**config.mk**
```make
export PLATFORM = asap7
export DESIGN_NAME = tc_pl_cap_buff_sched
export DESIGN_NICKNAME = d
export VERILOG_FILES = /design/src/rtl/tc_pl_cap_buff_sched.sv
export SDC_FILE = /design/constraint.sdc
export NUM_CORES = 1
export LEC_CHECK = 0
export BUFFER_PORTS_ARGS = -buffer_cell BUFx2_ASAP7_75t_R
export CORE_ASPECT_RATIO = 0.9
export CORE_UTILIZATION = 29
export CORNER = TC
export DETAILED_ROUTE_END_ITERATION = 8
export MAX_ROUTING_LAYER = M5
export PLACE_DENSITY_LB_ADDON = 0.08
export SYNTH_ARGS = -nofsm -noshare
export SYNTH_HDL_FRONTEND = slang
export SYNTH_SLANG_ARGS = --single-unit
```
**constraint.sdc**
```tcl
# times in ps, capacitances in fF
create_clock -name clk -period 460 [get_ports clk]
set_clock_uncertainty 10 [all_clocks]
set_input_delay 46 -clock clk [delete_from_list [all_inputs] [get_ports clk]]
set_output_delay 46 -clock clk [all_outputs]
set_load 1 [all_outputs]
```
**src/rtl/tc_pl_cap_buff_sched.sv**
```systemverilog
// rtl/tc_pl_cap_buff_sched.sv - ping-pong capture buffer scheduler
// Alternates frames between two accumulation buffers and holds a buffer until readout frees it.
module tc_pl_cap_buff_sched #(
  parameter int FRM_W = 16,
  parameter int TO_W  = 32,
  parameter int GAP   = 2
) (
  input  logic             clk,
  input  logic             rst,
  input  logic             cap_start,
  input  logic             cap_stop,
  input  logic [FRM_W-1:0] cap_frame_num,
  input  logic [TO_W-1:0]  cap_timeout,
  output logic             buff_en,
  input  logic             buff_cmpt,
  output logic             buff_sel,
  output logic [1:0]       buff_full,
  input  logic [1:0]       rd_free,
  output logic [FRM_W-1:0] frame_cnt,
  output logic             sched_busy,
  output logic             sched_done,
  output logic             sched_err
);

  localparam int GW = $clog2(GAP) + 1;

  typedef enum logic [2:0] {S_IDLE, S_ARM, S_CAPT, S_GAP, S_DONE, S_ERR} state_t;

  state_t           state_q, state_d;
  logic             buff_en_q, buff_en_d;
  logic             buff_sel_q, buff_sel_d;
  logic [1:0]       buff_full_q, buff_full_d;
  logic [FRM_W-1:0] frame_cnt_q, frame_cnt_d;
  logic             sched_busy_q, sched_busy_d;
  logic             sched_done_q, sched_done_d;
  logic             sched_err_q, sched_err_d;
  logic             stop_pend_q, stop_pend_d;
  logic [TO_W-1:0]  timer_q, timer_d;
  logic [GW-1:0]    gap_cnt_q, gap_cnt_d;
  logic [FRM_W-1:0] frame_num_q, frame_num_d;
  logic [TO_W-1:0]  timeout_q, timeout_d;
  logic [1:0]       full_set;
  logic             full_clr_all;

  always_comb begin
    state_d      = state_q;
    buff_en_d    = buff_en_q;
    buff_sel_d   = buff_sel_q;
    frame_cnt_d  = frame_cnt_q;
    sched_done_d = 1'b0;
    sched_err_d  = sched_err_q;
    stop_pend_d  = stop_pend_q;
    timer_d      = timer_q;
    gap_cnt_d    = gap_cnt_q;
    frame_num_d  = frame_num_q;
    timeout_d    = timeout_q;
    full_set     = 2'b00;
    full_clr_all = 1'b0;

    case (state_q)
      S_IDLE: begin
        if (cap_start) begin
          state_d      = S_ARM;
          frame_num_d  = cap_frame_num;
          timeout_d    = cap_timeout;
          frame_cnt_d  = '0;
          buff_sel_d   = 1'b0;
          full_clr_all = 1'b1;
          sched_err_d  = 1'b0;
          stop_pend_d  = 1'b0;
        end
      end
      S_ARM: begin
        if (cap_stop) stop_pend_d = 1'b1;
        if (stop_pend_q) begin
          state_d      = S_DONE;
          sched_done_d = 1'b1;
        end else if (!buff_full_q[buff_sel_q]) begin
          state_d   = S_CAPT;
          buff_en_d = 1'b1;
          timer_d   = '0;
        end
      end
      S_CAPT: begin
        if (cap_stop) stop_pend_d = 1'b1;
        timer_d = timer_q + TO_W'(1);
        // Completion takes priority over a watchdog expiring in the same cycle.
        if (buff_cmpt) begin
          buff_en_d            = 1'b0;
          full_set[buff_sel_q] = 1'b1;
          frame_cnt_d          = frame_cnt_q + FRM_W'(1);
          gap_cnt_d            = '0;
          state_d              = S_GAP;
        end else if ((timeout_q != '0) && (timer_q == timeout_q - TO_W'(1))) begin
          buff_en_d   = 1'b0;
          sched_err_d = 1'b1;
          state_d     = S_ERR;
        end
      end
      S_GAP: begin
        if (cap_stop) stop_pend_d = 1'b1;
        gap_cnt_d = gap_cnt_q + GW'(1);
        // Leave one cycle early: the ARM cycle supplies the final low cycle of the gap.
        if (gap_cnt_q == GW'(GAP - 2)) begin
          if (stop_pend_q || ((frame_num_q != '0) && (frame_cnt_q == frame_num_q))) begin
            state_d      = S_DONE;
            sched_done_d = 1'b1;
          end else begin
            buff_sel_d = ~buff_sel_q;
            state_d    = S_ARM;
          end
        end
      end
      S_DONE: state_d = S_IDLE;
      S_ERR: begin
        if (cap_stop) state_d = S_IDLE;
      end
      default: state_d = S_IDLE;
    endcase

    buff_full_d  = (full_clr_all ? 2'b00 : (buff_full_q | full_set)) & ~rd_free;
    sched_busy_d = (state_d != S_IDLE);
  end

  always_ff @(posedge clk or posedge rst) begin
    if (rst) begin
      state_q      <= S_IDLE;
      buff_en_q    <= 1'b0;
      buff_sel_q   <= 1'b0;
      buff_full_q  <= 2'b00;
      frame_cnt_q  <= '0;
      sched_busy_q <= 1'b0;
      sched_done_q <= 1'b0;
      sched_err_q  <= 1'b0;
      stop_pend_q  <= 1'b0;
      timer_q      <= '0;
      gap_cnt_q    <= '0;
      frame_num_q  <= '0;
      timeout_q    <= '0;
    end else begin
      state_q      <= state_d;
      buff_en_q    <= buff_en_d;
      buff_sel_q   <= buff_sel_d;
      buff_full_q  <= buff_full_d;
      frame_cnt_q  <= frame_cnt_d;
      sched_busy_q <= sched_busy_d;
      sched_done_q <= sched_done_d;
      sched_err_q  <= sched_err_d;
      stop_pend_q  <= stop_pend_d;
      timer_q      <= timer_d;
      gap_cnt_q    <= gap_cnt_d;
      frame_num_q  <= frame_num_d;
      timeout_q    <= timeout_d;
    end
  end

  assign buff_en    = buff_en_q;
  assign buff_sel   = buff_sel_q;
  assign buff_full  = buff_full_q;
  assign frame_cnt  = frame_cnt_q;
  assign sched_busy = sched_busy_q;
  assign sched_done = sched_done_q;
  assign sched_err  = sched_err_q;

endmodule

```
==> flow_summary.yaml, run 1 <==
outcome:
  status: "complete, no violations"
global_route:
  grt_pass1_wl_um: 3709
  grt_overflow: 0
  track_usage: 0.09134
  number_of_global_route_vias_before_repair: 6843
  pin_count_of_the_biggest_net_entering_global_routing: 63
yosys:
  synth_adder_area_share: 0
  ys.warnings.count: 1
  synth.cell_area_um2: 98.95
  synth_compound_gate_area_share: 0.1750
  dominant_combinational_cell_family_by_area_after_synthesis: "simple AND/OR/NAND/NOR gates"
  synth-seq-cells: 109
  ys_async_sr_fraction: 1.000
  synthDistinctLibCells: 30
  mean_cell_area_of_the_mapped_netlist_um2: 0.1384
  share_of_synthesized_cell_area_in_and_or_nand_and_nor_gates: 0.2436
  syn-instance-count: 715
  synthXorXnorAreaFrac: 0.1021
  ys_dominant_reg_cell: "DFFASRHQNx1"
  yosysSeqAreaShare: 0.4176
timing:
  timing.final.crit_period_ps: 445.1
  fin_crit_sh: 0.9677
  relSlewSlack: 0.3886
  hold-worst-slack_ps: 0.7035
  maxSlewViolCount: 0
  worst_slack_ps: 14.87
  setup_viol: 0
  timing.final.hold_violations: 0
  rsz0062_at_grt: "no"
  worst_slew_pin_slew_ps: 195.7
  final.setup.tns_ps: 0
  maxClockFrequency_mhz: 2247
routing:
  m4_wirelength_um: 121
  firstDrtPassIters: 3
  route.vias.total: 7648
  route.m3.wl_um: 1043
  drt-initial-drc-count: 184
  drt-total-wl_um: 2418
  wire_per_inst_um: 2.053
  drc_errors: 0
  detail-route-antenna-nets: 0
  detail_route.vias_per_cell: 6.492
  routedLengthm2_um: 1204
critical_path:
  worst_setup_path_end_kind: "flop"
  largest_driver_fanout_on_the_critical_path: 4
  setup.worst_path.class: "reg2reg"
  critical_path.startpoint_type: "flop"
  timing.critical_path.arrival_ps: 503
  cp.required_ps: 518
clocking:
  clock_latency_at_the_later_pin_of_the_worst_skew_pair_ps: 73
  clock_path_buffers: 2
  clock_pin_slew_worst_setup_and_hold_paths_ps: 35
  clock-sinks: 109
  cts.htree.levels: 3
  cts-resized-gates: 0
  cts_inserted_buffers: 9
  cts_tree: "built"
  root_buffer: "BUFx4"
pwr:
  p_total_w: 0.001339
  leak_pwr_nw: 93.40
  vdd_drop_max_v: 0.002391
  ratio_of_total_power_to_cell_area_mw_per_mm2: 10640
worst_hold_path:
  hold_crit_class: "in2async"
die:
  die_area_um2: 419.2
  initial_utilization: 0.2946
  die_height_um: 19.52
  core_um2: 335.9
  top_level_ports: 78
  dieWidth_um: 21.47
  fp-row-count: 64
placed_design:
  port_buffers: 77
  gp_congestion: 0.5896
  dp_slack_ps: 10.52
  hpwl_um: 1832
flow_run:
  max_cap_violations: 0
cells_and_area:
  final_nets: 1100
  final_layout_size_suffix_gt1_frac: 0.4048
  n_fill_cell: 1756
  ant_diodes: 0
  final_common_cell: "BUFx2"
  most-common-layout-cells: "BUFx2 (181), DFFASRHQNx1 (109), TIEHIx1 (109), INVx1 (89), NAND2x1 (69)"
  area_growth_pct: 27.21
-- flip-flops by register name, summed over array words and instances, names as in the netlist --
| register | cells |
|---|---|
| buff_en | 1 |
| buff_full | 2 |
| buff_sel | 1 |
| frame_cnt | 16 |
| frame_num_q | 16 |
| gap_cnt_q | 2 |
| sched_busy | 1 |
| sched_done | 1 |
| sched_err | 1 |
| state_q | 3 |
| stop_pend_q | 1 |
| timeout_q | 32 |
| timer_q | 32 |
-- cell usage after synthesis (2+ instances only) --
library cell / instances / share of area
NOR3x1: 3 / 0.0049
XOR2x2: 20 / 0.032
NAND3x1: 3 / 0.0049
OA21x2: 60 / 0.062
OR5x1: 11 / 0.013
AND2x2: 16 / 0.014
AO21x1: 58 / 0.051
AO22x1: 2 / 0.0027
NOR2x1: 18 / 0.016
DFFASRHQNx1: 109 / 0.42
AO32x1: 4 / 0.0047
OA211x2: 14 / 0.017
OR4x1: 19 / 0.020
OR3x1: 16 / 0.014
AND3x1: 48 / 0.042
XNOR2x2: 43 / 0.070
AOI21x1: 5 / 0.0059
AND5x1: 14 / 0.017
OAI21x1: 19 / 0.022
AND4x1: 24 / 0.025
OR2x2: 14 / 0.012
AOI211x1: 3 / 0.0053
NAND2x1: 69 / 0.061
BUFx2: 28 / 0.021
INVx1: 90 / 0.040
-- worst paths after layout --
| check | from | endpoint | slack, ps | cells after the start |
|---|---|---|---|---|
| worst max-delay path | timeout_q[11] | buff_en | 15 | 8 |
| worst min-delay path | rst | frame_num_q[3] | 0.7 | 3 |
| worst max register to register | timeout_q[11] | buff_en | 15 | 8 |
| worst min register to register | frame_cnt[13] | frame_cnt[13] | 60 | 1 |
| max in group asynchronous | rst | timer_q[3] | 307 | 4 |
| min in group clk | cap_start | stop_pend_q | 9 | 4 |
-- power breakdown --
| part | internal, W | leakage [nW] | switching, W |
|---|---|---|---|
| Clock | 0.0000735 | 2.57 | 0.0000973 |
| Sequential | 0.000358 | 18.0 | 0.0000908 |
| Combinational | 0.000389 | 72.8 | 0.000331 |
-- layout make-up --
cell class	instances	area [um^2]	share of cell area
multi-input combinational	486	51.53	0.4093
sequential	109	41.32	0.3282
timing repair buffer	240	18.59	0.1477
tie	109	4.768	0.03787
inverter	90	3.966	0.03150
tap	128	3.732	0.02965
clock buffer	13	1.706	0.01355
clock inverter	3	0.2770	0.002201
-- per-layer routing --
layer	track usage	vias up	share of wire
M7	-	-	0
M6	-	0	0
M5	0.01433	0	0.020
M4	0.02105	56	0.050
M3	0.1193	254	0.43
M2	0.1920	4329	0.50
M1	-	3009	-
-- kinds of logic (layout without fill, tap and decap cells) --
logic type,Yosys count,after routing
xor gates and xnor gates,63,63
other,1,109
DFF,109,109
buffers and inverters,119,346
AOI/OAI and AO/OA,168,168
and+or+nand+nor,255,255
-- stage by stage --
step | std cells | instance area (um^2) | util
6_report | 1178 | 125.9 | 0.3747
5_1_grt | 1178 | 125.9 | 0.3747
4_1_cts | 1177 | 125.8 | 0.3745
3_5_place_dp | 1057 | 116.2 | 0.3460
3_3_place_gp | 1057 | 116.2 | 0.3460
2_1_floorplan | 823 | 103.7 | -
-- worst max-delay path, stage by stage (launching register included) --
cell and delay [ps]:
DFFASRHQNx1 75, AND5x1 54, AND5x1 50, AND4x1 43
XNOR2x2 39, OR4x1 34, OR5x1 58, OR2x2 38
OA211x2 38
-- timing repair --
item | in CTS | in global routing
setup buffers | 0 | 1
hold buffers | 104 | 0
setup endpoints to repair | 0 | 2
hold endpoints to repair | 74 | 0
No activity file was read; power rests on OpenSTA's default activity.
==> inputs of run 2 (changes only) <==
--- a/config.mk
+++ b/config.mk
@@ -12,6 +12,7 @@
 export DETAILED_ROUTE_END_ITERATION = 8
 export MAX_ROUTING_LAYER = M5
 export PLACE_DENSITY_LB_ADDON = 0.08
+export SETUP_SLACK_MARGIN = 50.0
 export SYNTH_ARGS = -nofsm -noshare
 export SYNTH_HDL_FRONTEND = slang
 export SYNTH_SLANG_ARGS = --single-unit
==> run 2 against run 1 <==
Compared with the run above: cell count grew 2.0%; global-route usage increased by 0.12 points; combinational power rose by 3.6%; critical path depth stayed put; flip-flop and latch count is the same; die area stayed put; register-to-register slack better by 12 ps; via count increased by 3.6%.
==> flow_summary.yaml, run 2 (synthesized netlist as in run 1, its figures left out) <==
outcome:
  status: "complete, no violations"
critical_path:
  critical_path.startpoint_type: "flop"
  setup.worst_path.class: "reg2reg"
  timing.rr.end: "timer_q[31]"
  regToRegSetupSlack_ps: 27
  worst_setup_path_end_kind: "flop"
  reg2reg_depth: 8
  timing.critical_path.arrival_ps: 490
  cp.required_ps: 517
  largest_driver_fanout_on_the_critical_path: 4
  worstSetupStartpoint: "timer_q[2]"
  timing.rr.start: "timer_q[2]"
worst_hold_path:
  hold_crit_class: "in2reg"
  worst_hold_path.endpoint: "timeout_q[8]"
  hp-start: "cap_timeout[8]"
  min_delay_path_depth: 3
global_route:
  grt_overflow: 0
  pin_count_of_the_biggest_net_entering_global_routing: 71
  track_usage: 0.09255
  grt_pass1_wl_um: 3766
  number_of_global_route_vias_before_repair: 6985
timing:
  worst_slack_ps: 26.75
  maxSlewViolCount: 0
  fin_crit_sh: 0.9418
  worst_slew_pin_slew_ps: 194.0
  timing.final.hold_violations: 0
  maxClockFrequency_mhz: 2308
  rsz0062_at_grt: "yes"
  relSlewSlack: 0.3937
  timing.final.crit_period_ps: 433.2
  setup_viol: 0
die:
  die_height_um: 19.52
  top_level_ports: 78
  dieWidth_um: 21.47
  initial_utilization: 0.2946
  core_um2: 335.9
  fp-row-count: 64
  die_area_um2: 419.2
placed_design:
  port_buffers: 77
  hpwl_um: 1852
  post-place-cells: 1058
  gp_congestion: 0.6012
  dp_slack_ps: 12.25
clocking:
  cts_tree: "built"
  clock-sinks: 109
  root_buffer: "BUFx4"
  cts_inserted_buffers: 9
  cts.htree.levels: 3
  clock_latency_at_the_later_pin_of_the_worst_skew_pair_ps: 70
  clock_path_buffers: 2
  clock_pin_slew_worst_setup_and_hold_paths_ps: 32
cells_and_area:
  most-common-layout-cells: "BUFx2 (179), DFFASRHQNx1 (109), TIEHIx1 (109), INVx1 (88), BUFx3 (83)"
  area_growth_pct: 30.31
  reg_top3: "timeout_q: 32 flops, timer_q: 32 flops"
  final_nets: 1125
  final_layout_size_suffix_gt1_frac: 0.4311
  post_layout_nonfiller_instances: 1202
  final_common_cell: "BUFx2"
  multiInputGateArea_um2: 52.74
  ant_diodes: 0
  ff_latch_area_um2: 41.32
  n_fill_cell: 1767
routing:
  wire_per_inst_um: 2.042
  detail-route-antenna-nets: 0
  detail_route.vias_per_cell: 6.590
  route.vias.total: 7921
  firstDrtPassIters: 4
  drc_errors: 0
  drt-total-wl_um: 2454
  drt-initial-drc-count: 160
flow_run:
  max_cap_violations: 0
pwr:
  vdd_drop_max_v: 0.002668
  ratio_of_total_power_to_cell_area_mw_per_mm2: 10360
  leak_pwr_nw: 98.61
run 2: cell types whose count changed in the layout (fill, tap and decap cells not counted), sizes merged:
| cell | before | now |
|---|---|---|
| BUF | 253 | 277 |
run 2: power breakdown:
part	switching (W)	internal, W	total [W]	leakage [nW]
Sequential	0.0000847	0.000358	0.000443	18.0
Combinational	0.000345	0.000400	0.000745	78.7
Clock	0.0000932	0.0000552	0.000148	1.90
Total	0.000523	0.000813	0.00134	98.6
run 2: worst max-delay path by stage:
stage,to,cells after the start
6_report,timer_q[31],8
5_1_grt,timer_q[31],8
4_1_cts,timer_q[31],8
3_5_place_dp,timer_q[31],8
3_3_place_gp,timer_q[31],8
2_1_floorplan,timer_q[31],8
run 2: critical path, cell delays in order (launching register included):
cell and delay [ps]:
DFFASRHQNx1 66, OR3x1 35, OR5x1 50, OR4x1 47
OR5x1 55, OR5x1 55, OR5x1 53, OA211x2 36
AO21x1 23
run 2: area by class of cell:
cell class | instances | share of cell area
Inverter | 90 | 0.03087
Clock inverter | 3 | 0.001922
Clock buffer | 12 | 0.01040
Multi-Input combinational cell | 486 | 0.4090
Sequential cell | 109 | 0.3204
Tie cell | 109 | 0.03697
Timing Repair Buffer | 265 | 0.1615
Tap cell | 128 | 0.02895
run 2: layer usage:
layer  routed length (um)  up-vias  track usage
M7                      0        -            -
M6                      0        0            -
M5                     47        0      0.01519
M4                    143       46      0.01816
M3                   1053      324       0.1229
M2                   1210     4493       0.1944
M1                      -     3058            -
run 2: metrics by stage:
stage / area [um^2] / power (W) / TNS (ps) / util / hold slack [ps]
after global placement: 116.6 / 0.001167 / 0 / 0.3470 / 59.53
final: 128.9 / 0.001336 / 0 / 0.3839 / 5.227
after CTS: 126.4 / 0.001337 / 0 / 0.3763 / 0.6485
after floorplan: 104.1 / 0.001006 / -11.93 / - / 32.37
after detailed placement: 116.6 / 0.001163 / 0 / 0.3470 / 58.38
after global routing: 128.9 / 0.001392 / 0 / 0.3839 / 0.05357
run 2: timing repair:
action,CTS,global route
endpoints found under the hold margin,55,4
pin swaps,11,20
resized for setup,7,8
endpoints found under the setup margin,12,14
hold buffers,97,4
setup buffers,10,18
